## src/rtl/rat_int_ctrl.sv

```systemverilog
// rat_int_ctrl: interrupt source side of the RAT CPU interrupt handshake.
// Latency: IRQ rise -> PEND 3 clk, PEND -> INTV 1 clk, EOI -> re-raised INTV 2 clk.
// Backpressure: none; INTV holds until INT_ACK, and edges keep landing in PEND while a source is serviced.
//
// Ports:
//   clk, RESET            rising-edge clock, asynchronous active-high reset
//   IRQ[N_SRC-1:0]        asynchronous external interrupt lines (bit 0 = highest priority)
//   PORT_ID, OUT_PORT     CPU IO-port address and write data
//   IO_STRB               one-cycle CPU write strobe
//   INT_ACK               one-cycle pulse while the control unit takes the interrupt
//   INTV                  registered interrupt request to the control unit
//   IN_DATA, IN_SEL       read data and hit flag for the top-level IN_PORT mux
//   INT_ACTIVE, ACTIVE_ID source currently being serviced
//
// Port map (offsets from PORT_BASE):
//   +0 PEND   read; write-1-to-clear
//   +1 MASK   read/write, 1 = enabled
//   +2 {5'b0, ACTIVE_ID} read; any write is end-of-interrupt (EOI)
//   +3 missed-interrupt counter when built with RAT_INT_MISS_CNT_EN, otherwise reads 0
//
// Optional feature macro: RAT_INT_MISS_CNT_EN (8-bit saturating missed-edge counter).

module rat_int_ctrl #(
  parameter int         N_SRC     = 4,
  parameter logic [7:0] PORT_BASE = 8'hE0
) (
  input  logic             clk,
  input  logic             RESET,
  input  logic [N_SRC-1:0] IRQ,
  input  logic [7:0]       PORT_ID,
  input  logic [7:0]       OUT_PORT,
  input  logic             IO_STRB,
  input  logic             INT_ACK,
  output logic             INTV,
  output logic [7:0]       IN_DATA,
  output logic             IN_SEL,
  output logic             INT_ACTIVE,
  output logic [2:0]       ACTIVE_ID
);

  // Bits at or above N_SRC never store anything, so they read 0 and ignore writes.
  function automatic logic [7:0] src_mask_f();
    logic [7:0] m;
    m = '0;
    for (int i = 0; i < N_SRC; i++) m[i] = 1'b1;
    return m;
  endfunction

  localparam logic [7:0] SRC_MASK = src_mask_f();

  typedef enum logic [1:0] {
    IDLE    = 2'd0,
    REQUEST = 2'd1,
    ACTIVE  = 2'd2
  } state_t;

  state_t     state;
  state_t     state_nxt;

  logic [7:0] irq_ext;
  logic [7:0] sync1;
  logic [7:0] sync2;
  logic [7:0] dly;
  logic [7:0] rise;

  logic [7:0] pend;
  logic [7:0] pend_nxt;
  logic [7:0] mask;
  logic [7:0] req_vec;
  logic       req;

  logic [2:0] pick_id;
  logic [7:0] pick_bit;
  logic       ack_take;

  logic [7:0] port_off;
  logic       port_hit;
  logic       wr_pend;
  logic       wr_mask;
  logic       wr_eoi;
  logic [7:0] miss_rd;

  logic       intv_q;
  logic [2:0] active_id_q;

  // ---------------------------------------------------------------------
  // Input path: widen IRQ to a byte, 2-flop synchroniser, then a delay
  // flop so a rising edge shows up as a single-cycle rise pulse.
  // ---------------------------------------------------------------------
  always_comb begin
    irq_ext = '0;
    for (int i = 0; i < N_SRC; i++) irq_ext[i] = IRQ[i];
  end

  always_ff @(posedge clk or posedge RESET) begin
    if (RESET) begin
      sync1 <= '0;
      sync2 <= '0;
      dly   <= '0;
    end else begin
      sync1 <= irq_ext;
      sync2 <= sync1;
      dly   <= sync2;
    end
  end

  assign rise = sync2 & ~dly;

  // ---------------------------------------------------------------------
  // IO port decode. Subtracting the base (rather than comparing the top
  // six bits) keeps the decode correct for a base that is not 4-aligned.
  // ---------------------------------------------------------------------
  assign port_off = PORT_ID - PORT_BASE;
  assign port_hit = (port_off < 8'd4);

  assign wr_pend = IO_STRB && port_hit && (port_off[1:0] == 2'd0);
  assign wr_mask = IO_STRB && port_hit && (port_off[1:0] == 2'd1);
  assign wr_eoi  = IO_STRB && port_hit && (port_off[1:0] == 2'd2);

  // ---------------------------------------------------------------------
  // Request and fixed priority: lowest enabled pending index wins. The
  // scan runs high-to-low so the last assignment is the lowest index.
  // MASK is the registered value, so a MASK write in the same cycle as
  // INT_ACK does not influence the choice.
  // ---------------------------------------------------------------------
  assign req_vec = pend & mask;
  assign req     = |req_vec;

  always_comb begin
    pick_id = 3'd0;
    for (int i = 7; i >= 0; i--) begin
      if (req_vec[i]) pick_id = 3'(i);
    end
  end

  assign pick_bit = 8'h01 << pick_id;

  // ---------------------------------------------------------------------
  // Handshake state machine
  // ---------------------------------------------------------------------
  always_ff @(posedge clk or posedge RESET) begin
    if (RESET) state <= IDLE;
    else       state <= state_nxt;
  end

  always_comb begin
    state_nxt = state;
    ack_take  = 1'b0;
    case (state)
      IDLE: begin
        if (req) state_nxt = REQUEST;
      end
      REQUEST: begin
        // A request withdrawn by masking or W1C falls back to IDLE without an ack.
        if (!req) begin
          state_nxt = IDLE;
        end else if (INT_ACK) begin
          state_nxt = ACTIVE;
          ack_take  = 1'b1;
        end
      end
      ACTIVE: begin
        // No nesting: further requests wait until the ISR writes EOI.
        if (wr_eoi) state_nxt = IDLE;
      end
      default: state_nxt = IDLE;
    endcase
  end

  // INTV comes straight from a flop so the control unit never sees a glitch.
  always_ff @(posedge clk or posedge RESET) begin
    if (RESET) intv_q <= 1'b0;
    else       intv_q <= (state_nxt == REQUEST);
  end

  assign INTV       = intv_q;
  assign INT_ACTIVE = (state == ACTIVE);

  always_ff @(posedge clk or posedge RESET) begin
    if (RESET)         active_id_q <= 3'd0;
    else if (ack_take) active_id_q <= pick_id;
  end

  assign ACTIVE_ID = active_id_q;

  // ---------------------------------------------------------------------
  // PEND and MASK. Clears (W1C or ack) are applied before the set, so a
  // new edge on the same bit in the same cycle always stays pending.
  // ---------------------------------------------------------------------
  always_comb begin
    pend_nxt = pend;
    if (wr_pend)  pend_nxt = pend_nxt & ~OUT_PORT;
    if (ack_take) pend_nxt = pend_nxt & ~pick_bit;
    pend_nxt = (pend_nxt | rise) & SRC_MASK;
  end

  always_ff @(posedge clk or posedge RESET) begin
    if (RESET) begin
      pend <= '0;
      mask <= '0;
    end else begin
      pend <= pend_nxt;
      if (wr_mask) mask <= OUT_PORT & SRC_MASK;
    end
  end

  // ---------------------------------------------------------------------
  // Missed-interrupt counter: an edge arriving on a source that is still
  // pending is lost, since PEND can only record one occurrence.
  // ---------------------------------------------------------------------
`ifdef RAT_INT_MISS_CNT_EN
  logic [7:0] miss_cnt;
  logic       miss_evt;
  logic       wr_miss;

  assign miss_evt = |(rise & pend);
  assign wr_miss  = IO_STRB && port_hit && (port_off[1:0] == 2'd3);

  always_ff @(posedge clk or posedge RESET) begin
    if (RESET) begin
      miss_cnt <= 8'h00;
    end else if (wr_miss) begin
      miss_cnt <= 8'h00;
    end else if (miss_evt && (miss_cnt != 8'hFF)) begin
      miss_cnt <= miss_cnt + 8'h01;
    end
  end

  assign miss_rd = miss_cnt;
`else
  assign miss_rd = 8'h00;
`endif

  // ---------------------------------------------------------------------
  // Read mux. All four ports are readable, so IN_SEL covers +3 even when
  // the counter is not built.
  // ---------------------------------------------------------------------
  always_comb begin
    IN_DATA = 8'h00;
    IN_SEL  = port_hit;
    if (port_hit) begin
      case (port_off[1:0])
        2'd0:    IN_DATA = pend;
        2'd1:    IN_DATA = mask;
        2'd2:    IN_DATA = {5'b00000, active_id_q};
        default: IN_DATA = miss_rd;
      endcase
    end
  end

endmodule

```

## config.mk

```make
export PLATFORM = ihp-sg13g2
export DESIGN_NAME = rat_int_ctrl
export DESIGN_NICKNAME = d
export VERILOG_FILES = /design/src/rtl/rat_int_ctrl.sv
export SDC_FILE = /design/constraint.sdc
export NUM_CORES = 1
export LEC_CHECK = 0
export BUFFER_PORTS_ARGS = -buffer_cell sg13g2_buf_1
export CAP_MARGIN = 5
export CORE_MARGIN = 20
export CORE_UTILIZATION = 50
export DETAILED_ROUTE_END_ITERATION = 8
export HOLD_SLACK_MARGIN = 0.12
export PLACE_DENSITY = 0.9
export SYNTH_ARGS = -nofsm -noshare
export SYNTH_HDL_FRONTEND = slang
export SYNTH_SLANG_ARGS = --single-unit
```

## constraint.sdc

```tcl
create_clock -name clk -period 1.1 [get_ports clk]
set_input_delay 0.055 -clock clk [delete_from_list [all_inputs] [get_ports clk]]
set_output_delay 0.055 -clock clk [all_outputs]
set_load 0.1 [all_outputs]
```

==> results by group, run 1 <==
Place
  – Placed Instance Area: 0.00226 mm²
  – PortBufs: 28
  – DP HPWL: around 2800 µm
  – Gpl congestion: 0.510

Layout
  – Design Area, Final: about 0.0025 mm²
  – Most common cell after layout, fill and taps aside: buf_1
  – Final nets: 177
  – FILL cells: 153
  – Most frequent cells in the layout: 32 x buf_1, 23 x dfrbpq_1, 10 x dlygate4sd3_1
  – Final antenna diode count: 0
  – Post-layout util: 70.9%
  – Area delta synth->final: 28.9%
  – Layout cell share with drive strength beyond 1: between 10% and 20%

Clocking
  – Post-CTS Setup Repair Bufs: 0
  – Clock Path Buffers: 2
  – CTS tree: done
  – Clock slew at reported path FFs: about 70 ps
  – Cts hold-fix bufs: 9
  – Root Buffer: buf_2
  – Post-CTS sizing: 0
  – H-tree depth: 2
  – Clock Latency Late Sink: 210 ps
  – Total CTS buffers: 5
  – Clk sinks: 24

Detailed routing
  – DRC violations left: 0
  – Detailed Route WL: 3580 µm
  – Final ANT Viol Nets: 0
  – Routed vias/inst: 5.54
  – Pre-antenna DRT Iters: 4
  – Top sig layer: Metal4
  – WL per Instance: 23.3 µm
  – Metal4 routed wirelength: about 90 µm
  – DRT iter0 DRCs: 67
  – DR WL Metal3: around 1500 µm
  – Detailed-route via count: 853
  – WL Metal2: a little over 2000 µm

GRT
  – Initial antenna violation count: 0
  – Vias in the first global route: roughly 900
  – Largest net degree at the start of global routing: 9
  – First-pass GRT wire length: approximately 5700 µm
  – GR Overflow Total: 0
  – GR Util All Layers: 5.01%

Timing
  – RSZ-0062 raised after global routing: false
  – F_max: 1050 MHz
  – Pins over their fanout limit: 0
  – Hold Vio Cnt, Final: 0
  – Final period utilization: 86.6%
  – Worst-margin pin slew: 424 ps
  – Max-slew headroom: 83.1%
  – Max-slew violations: 0
  – # setup viols final: 0
  – Fin crit period: 953 ps
  – Clk_skew: 3.21 ps
  – Hold Slack: 207 ps

Floorplanning
  – Die Y: roughly 100 µm
  – Core footprint: between 0.003 and 0.004 mm²
  – Ports: 38
  – Die extent in x: between 100 and 150 µm
  – # Taps: 0
  – Rows: 15
  – Die area: 0.0104 mm²
  – Initial Util: approximately 55%

Logic synthesis
  – Synth top area share: 60.9%
  – Synth Instances: roughly 100
  – Mean post-synth cell area: 18.9 µm²
  – Yosys warning count: 1
  – Number of distinct library cells after synthesis: 24
  – Synth area leaders: dfrbpq_1 61%, mux2_1 5.6%, nand2_1 3.0%
  – Post-Syn Area: 0.00193 mm²
  – Synth area leader: dfrbpq_1
  – Sequential area share after synthesis: 60.9%
  – Seq cells post-synth: 24

Hold path
  – Min-delay worst type: reg2reg
  – Worst Hold Path Cells: 0

Job
  – Max Cap Viol: 0

Critical path
  – WP buf/inv: 2
  – CP max FO: 5
  – CP Launch Type: input port
  – Critical path required time: 1190 ps
  – R2R Setup Slk: 190 ps
  – Crit Path Class: in2reg
  – R2R depth: 4
  – CP max-delay cell: dlygate4sd3_1
  – CP Depth: 6
  – WP data arrival: 1040 ps
  – Slowest stage delay, CP: between 300 and 400 ps
  – Crit. End Element: flop
  – Crit-path leading delay family: buffers and inverters
  – CP cell instances: dlygate4sd3_1 > buf_1 > nand3b_1 > or2_1 > o21ai_1 > a22oi_1

Outcome
  – Outcome: finished, final reports clean

Power
  – PD cells: approximately 740 mW/mm²
  – Static leakage: between 80 and 90 nW
  – Worst VDD drop: 4.75 mV
worst reg2reg max path, stage by stage (launching register included):
cell and delay (ps):
dfrbpq_1 220, nand3b_1 220, or2_1 160, o21ai_1 110, a22oi_1 90
layer usage:
| metal | up-vias | track usage (%) |
|---|---|---|
| Metal5 | - | 0 |
| Metal4 | 0 | 0.184 |
| Metal3 | 16 | 7.22 |
| Metal2 | 381 | 13.5 |
| Metal1 | 456 | - |
registers in the layout, indices dropped and copies added (netlist names):
signal / flops
INTV: 1
mask: 4
pend: 4
state: 1
dly: 4
sync2: 4
sync1: 4
ACTIVE_ID: 2
Yosys cell counts (all sizes together):
cell,count
dfrbpq,24
inv,9
nand2,9
nor2,7
mux2,6
nand2b,6
o21ai,6
buf,5
a21oi,4
a22oi,4
and2,4
nor2b,4
a221oi,3
or2,3
nor4,2
a21o,1
and4,1
nand3b,1
nand4,1
or3,1
tielo,1
final timing paths:
kind,endpoint,startpoint
worst max-delay path,pend[3],INT_ACK
worst min-delay path,sync2[3],sync1[3]
worst max register to register,pend[3],state[1]
worst min register to register,sync2[3],sync1[3]
max in group asynchronous,ACTIVE_ID[1],RESET
min in group asynchronous,sync1[2],RESET
stage by stage:
step	instances	power, mW	worst slack, ps	TNS, ps
floorplan	106	1.48	-596	-4730
global placement	136	1.54	184	0
global route	154	1.91	81.7	0
CTS	153	1.85	153	0
finish	154	1.85	147	0
detailed placement	136	1.55	165	0
power breakdown:
group / total, mW / switching, mW / internal, mW
Clock: 0.302 / 0.181 / 0.121
Sequential: 1.24 / 0.0281 / 1.21
Combinational: 0.305 / 0.219 / 0.0863
Total: 1.85 / 0.428 / 1.42
cells by family after synthesis:
logic type	synth area share, %
other	0.376
buffers and inverters	4.42
muxes	5.64
AOI/OAI and AO/OA	9.86
DFF	60.9
and+or+nand+nor	18.8
cell type report:
type | count | area [µm²] | area share, %
clock buffer | 8 | 67.1 | 2.70
timing repair buffer | 45 | 483 | 19.4
tie | 5 | 36.3 | 1.46
inverter | 9 | 49.0 | 1.97
sequential | 24 | 1180 | 47.3
multi-input combinational | 63 | 677 | 27.2
Note: power is estimated with default switching activity, not from simulation.
==> run 2: changes to the inputs <==
SETUP_SLACK_MARGIN = 0.5   (was unset)
==> run 2 against run 1 <==
  * Die area did not move
  * Core utilization increased by 12 points
  * Critical endpoint is now IN_DATA[1]
  * Sequential power about the same
  * Highest routed layer unchanged
  * Via count grew 24%
  * Critical path type is now reg2out
  * Combinational power grew 47%
  * Sequential share of layout area is 6.1 points lower
  * Largest cell class unchanged
==> results by group, run 2 (synthesized netlist as in run 1, its figures left out) <==
Power
  – Worst VDD drop: approximately 6.3 mV
  – Sw Pwr: 480 µW
  – Internal: about 1.5 mW
  – Overall Power: 2.01 mW
  – Sequential Power Share: a little over three fifths
  – Clock Power Share: 14.9%
  – Static leakage: 67.5 nW
  – Sw Share: 23.9%
  – Combinational power share: between 20% and 30%
  – PD cells: 693 mW/mm²

Hold path
  – Worst Hold Path Cells: 3
  – Min-delay worst type: in2reg

Critical path
  – Crit Path Class: reg2out
  – Crit. End Element: primary output
  – CP Launch Type: flop
  – R2R depth: 5
  – Critical path required time: 1040 ps
  – WP data arrival: 870 ps
  – CP max FO: 3

Floorplanning
  – Core footprint: approximately 0.0035 mm²
  – Ports: 38
  – # Taps: 0
  – Die extent in x: 102 µm
  – Die area: 0.0104 mm²
  – Rows: 15
  – Die Y: slightly above 100 µm
  – Initial Util: 55.0%

Place
  – PortBufs: 28
  – Dpl ws: 156 ps
  – Gpl congestion: 0.491
  – DP HPWL: 3050 µm

Timing
  – Hold Vio Cnt, Final: 0
  – Setup ws final: 171 ps
  – Clk_skew: 12.6 ps
  – RSZ-0062 raised after global routing: true
  – Pins over their fanout limit: 0
  – Fin Setup TNS: 0 ps
  – # setup viols final: 0
  – Final period utilization: roughly 84%
  – Worst-margin pin slew: around 230 ps
  – Hold Slack: 163 ps
  – Max-slew headroom: 90.7%
  – Max-slew violations: 0
  – F_max: 1080 MHz
  – Fin crit period: 929 ps

Layout
  – Final antenna diode count: 0
  – FF/Latch Area: 0.00119 mm²
  – Most frequent cells in the layout: 47 x buf_1, 15 x dfrbpq_1, 10 x buf_2, 10 x dlygate4sd3_1, 9 x dfrbpq_2
  – Post-layout util: ~82%
  – Most common cell after layout, fill and taps aside: buf_1
  – Multi-input gate area: 715 µm²
  – Final nets: 202
  – Area delta synth->final: 50.0%
  – Layout cell share with drive strength beyond 1: 29.1%
  – FILL cells: 122

Clocking
  – Clock Path Buffers: 2
  – CTS tree: done
  – Total CTS buffers: 5
  – Root Buffer: buf_2
  – H-tree depth: 2
  – Clock Latency Late Sink: 200 ps
  – Clk sinks: 24
  – Clock slew at reported path FFs: 80 ps

Job
  – Max Cap Viol: 0

Detailed routing
  – Pre-antenna DRT Iters: 4
  – Final ANT Viol Nets: 0
  – DR WL Metal3: between 1500 and 2000 µm
  – Routed vias/inst: 5.93
  – Metal4 routed wirelength: 462 µm
  – Detailed-route via count: 1061
  – WL per Instance: 26.6 µm
  – DRT iter0 DRCs: approximately 140
  – Detailed Route WL: 4770 µm
  – DRC violations left: 0
  – WL Metal2: 2630 µm

GRT
  – GR Util All Layers: 6.11%
  – Initial antenna violation count: 0
  – GR Overflow Total: 0
  – Global Route Metal3 Usage: 7.52%
  – Metal2 Track Usage GR: a little under a fifth
  – First-pass GRT wire length: roughly 6800 µm
  – Most Crowded Layer GR: Metal2
  – Largest net degree at the start of global routing: 9
  – Vias in the first global route: about 940
  – Metal4 usage in global routing: 0%

Outcome
  – Outcome: finished, final reports clean
run 2: cell count changes in the layout (fill, tap and decap cells not counted), sizes merged:
cell and change:
buf +25
run 2: worst paths after layout:
kind / startpoint / endpoint / slack, ps
worst min register to register: sync1[0] / sync2[0] / 210
worst max-delay path: ACTIVE_ID[1] / IN_DATA[1] / 170
max in group asynchronous: RESET / dly[0] / 650
worst max register to register: pend[0] / state[1] / 200
worst min-delay path: IO_STRB / state[1] / 160
min in group asynchronous: RESET / mask[3] / 280
run 2: worst max-delay path, stage by stage (launching register included):
cell,delay (ps)
dfrbpq_2,210
mux2_1,130
a22oi_1,140
nor2b_2,70
buf_8,110
run 2: cell type report:
type,instances,share of cell area [%]
multi-input cells,63,24.7
flip-flops and latches,24,41.2
tie cells,5,1.25
inverters,9,2.19
repair buffers,70,28.4
clock buffers,8,2.32
run 2: power groups by stage:
| stage | sequential [mW] | combinational, mW | clock (mW) |
|---|---|---|---|
| global route | 1.26 | 0.469 | 0.342 |
| global placement | 1.26 | 0.286 | 0 |
| detailed placement | 1.27 | 0.296 | 0 |
| CTS | 1.25 | 0.371 | 0.304 |
| floorplan | 1.34 | 0.149 | 0 |
| finish | 1.26 | 0.449 | 0.299 |
run 2: timing repair:
action / in CTS / in global routing
gates resized for setup: 21 / 17
pin swaps: 4 / 9
endpoints found under the setup margin: 21 / 21
hold endpoints to repair: 14 / 0
hold buffers: 10 / 0
setup buffers: 13 / 11
run 2: metrics by stage:
stage / std cells / instance area, µm²
CTS: 168 / 2730
detailed placement: 137 / 2280
global route: 179 / 2900
global placement: 137 / 2280
floorplan: 106 / 2000
finish: 179 / 2900
run 2: layer usage:
layer | vias up | part of all wire, %
Metal1 | 505 | -
Metal4 | 0 | 9.7
Metal5 | - | 0
Metal3 | 86 | 35
Metal2 | 470 | 55
==> run 3: changes to the inputs <==
ABC_AREA = 1   (was unset)
clock period = 0.95 ns   (was 1.1 ns; I/O delays follow)
==> run 3 against run 2 <==
  * Synthesized cell count increased by 17%
  * Critical path type unchanged
  * Critical path depth increased by 1
  * Critical endpoint unchanged
  * Largest cell class unchanged
  * Setup slack got worse by 100 ps
==> results by group, run 3 <==
GRT
  – GR Util All Layers: under 10%
  – GR Overflow Total: 0
  – Vias in the first global route: 980
  – First-pass GRT wire length: 6580 µm
  – Initial antenna violation count: 0
  – Largest net degree at the start of global routing: 9

Place
  – PortBufs: 28
  – DP HPWL: 2900 µm
  – Placed Instance Area: 0.00234 mm²
  – Gpl congestion: 0.498
  – Placed insts: about 150

Hold path
  – Min-delay worst type: in2reg

Power
  – Internal: about 1.7 mW
  – Combinational power share: 18.3%
  – Overall Power: ~2.2 mW
  – Sw Pwr: around 500 µW
  – Sw Share: a little under a quarter
  – Worst VDD drop: 6.17 mV
  – Sequential Power Share: 65.9%
  – Static leakage: 76.9 nW
  – Clock Power Share: 15.9%
  – PD cells: 799 mW/mm²

Floorplanning
  – Core footprint: 0.00354 mm²
  – Ports: 38
  – Rows: 15
  – Initial Util: 55.5%
  – Die area: 0.0105 mm²
  – Die Y: 103 µm
  – # Taps: 0
  – Die extent in x: 103 µm

Critical path
  – CP cell instances: inv_2 > nor3_2 > a221oi_1 > nor2_2 > buf_8
  – CP max-delay cell: dfrbpq_2
  – Slowest stage delay, CP: 220 ps
  – CP Launch Type: flop
  – CP max FO: 2
  – Crit. End Element: primary output
  – Critical path required time: 900 ps
  – WP data arrival: 830 ps
  – Crit Path Class: reg2out

Job
  – Max Cap Viol: 0

Clocking
  – Root Buffer: buf_2
  – H-tree depth: 2
  – Clock Latency Late Sink: 200 ps
  – Clock Path Buffers: 2
  – Clk sinks: 24
  – Cts hold-fix bufs: 4
  – CTS tree: done
  – Total CTS buffers: 5
  – Clock slew at reported path FFs: about 70 ps

Logic synthesis
  – Post-Syn Area: 0.00196 mm²
  – Most frequent cell after synthesis: nand2_1
  – Synth area leaders: dfrbpq_1 60%, nand2_1 10%, inv_1 3.9%
  – Seq cells post-synth: 24
  – Mean post-synth cell area: 16.5 µm²
  – Synth top area share: between 50 and 60%
  – Synth Instances: 119
  – Sequential area share after synthesis: 59.8%
  – Yosys warning count: 1
  – Synth Flop Type: dfrbpq_1
  – Top cells by count, synth: 27 x nand2_1, 24 x dfrbpq_1, 14 x inv_1
  – Number of distinct library cells after synthesis: 22
  – Synth area leader: dfrbpq_1

Timing
  – Fin Setup TNS: 0 ps
  – Max-slew headroom: 90.4%
  – Final period utilization: ~93%
  – Pins over their fanout limit: 0
  – Clk_skew: around 9 ps
  – # setup viols final: 0
  – Hold Vio Cnt, Final: 0
  – RSZ-0062 raised after global routing: true
  – Max-slew violations: 0
  – Worst-margin pin slew: 240 ps
  – F_max: ~1100 MHz
  – Fin crit period: ~880 ps

Layout
  – Layout cell share with drive strength beyond 1: 40.9%
  – Final nets: 194
  – Multi-input gate area: around 770 µm²
  – FF/Latch Area: 0.00120 mm²
  – FILL cells: 134
  – Most common cell after layout, fill and taps aside: buf_1
  – Post-route insts no fill: 171
  – Most frequent cells in the layout: 31 x buf_1, 17 x nand2_2, 13 x nand2_1
  – Design Area, Final: 0.00273 mm²
  – Final antenna diode count: 0
  – Area delta synth->final: 39.0%

Outcome
  – Outcome: finished, final reports clean

Detailed routing
  – DRT iter0 DRCs: 77
  – DRC violations left: 0
  – Detailed Route WL: 4240 µm
  – WL per Instance: 24.8 µm
  – Routed vias/inst: 5.73
  – Pre-antenna DRT Iters: 4
  – Detailed-route via count: 979
  – Final ANT Viol Nets: 0
run 3: cell count changes in the layout (fill, tap and decap cells not counted), sizes merged, moves of 5 or more:
cell         previous run  this run
buf                    68        49
dlygate4sd3            10         4
inv                     9        15
nand2                   9        30
nand3                   0         6
nor2                    7        12
nor3                    0         5
run 3: layout make-up:
| type | count | share of cell area, % |
|---|---|---|
| Sequential cell | 24 | 43.9 |
| Clock buffer | 8 | 2.46 |
| Tie cell | 5 | 1.33 |
| Timing Repair Buffer | 45 | 20.3 |
| Multi-Input combinational cell | 74 | 28.0 |
| Inverter | 15 | 4.05 |
run 3: worst paths after layout:
path                                   start          to  slack [ps]  cells past startpoint
worst min register to register      sync1[1]    sync2[1]         200                      0
worst max register to register       mask[3]     pend[2]          90                      8
max in group asynchronous              RESET        INTV         560                      3
min in group asynchronous              RESET      dly[1]          80                      2
worst max-delay path            ACTIVE_ID[1]  IN_DATA[1]          70                      5
worst min-delay path             OUT_PORT[3]     mask[3]          40                      3
run 3: metal layers:
metal,global-route usage [%],vias up,wire (µm)
Metal1,-,487,-
Metal2,15.7,441,2350
Metal3,7.80,51,1600
Metal4,0.0457,0,292
Metal5,0,-,0
run 3: what timing repair did:
item / 4_1_cts / 5_1_grt
hold endpoints to repair: 12 / 8
setup buffers: 7 / 3
gates cloned: 0 / 0
gates resized for setup: 35 / 8
setup endpoints to repair: 21 / 21
pin swaps: 15 / 14
run 3: logic make-up after synthesis:
| logic type | after synthesis | synth area share (%) |
|---|---|---|
| compound gates | 9 | 4.70 |
| buf+inv | 20 | 6.09 |
| other cells | 1 | 0.369 |
| flops | 24 | 59.8 |
| simple gates | 63 | 27.1 |
| mux | 2 | 1.85 |
run 3: power groups by stage:
stage / clock, mW / combinational [mW] / sequential [mW]
floorplan: 0 / 0.167 / 1.51
global placement: 0 / 0.299 / 1.44
detailed placement: 0 / 0.306 / 1.45
CTS: 0.350 / 0.375 / 1.43
global route: 0.391 / 0.419 / 1.44
finish: 0.346 / 0.398 / 1.44
run 3: worst max-delay path: cells and delay by family, from the launching register on:
| kind | cells | cell delay (ps) |
|---|---|---|
| and+or+nand+nor | 2 | 110 |
| DFF | 1 | 220 |
| AOI/OAI and AO/OA | 1 | 140 |
| buffers and inverters | 2 | 160 |
run 3: through the flow:
step	utilization, %	hold slack, ps	setup WS [ps]
3_3_place_gp	66.0	134	104
6_report	77.2	43.7	69.7
2_1_floorplan	-	79.7	-123
4_1_cts	75.6	44.1	116
3_5_place_dp	66.0	133	59.2
5_1_grt	77.2	35.0	32.9
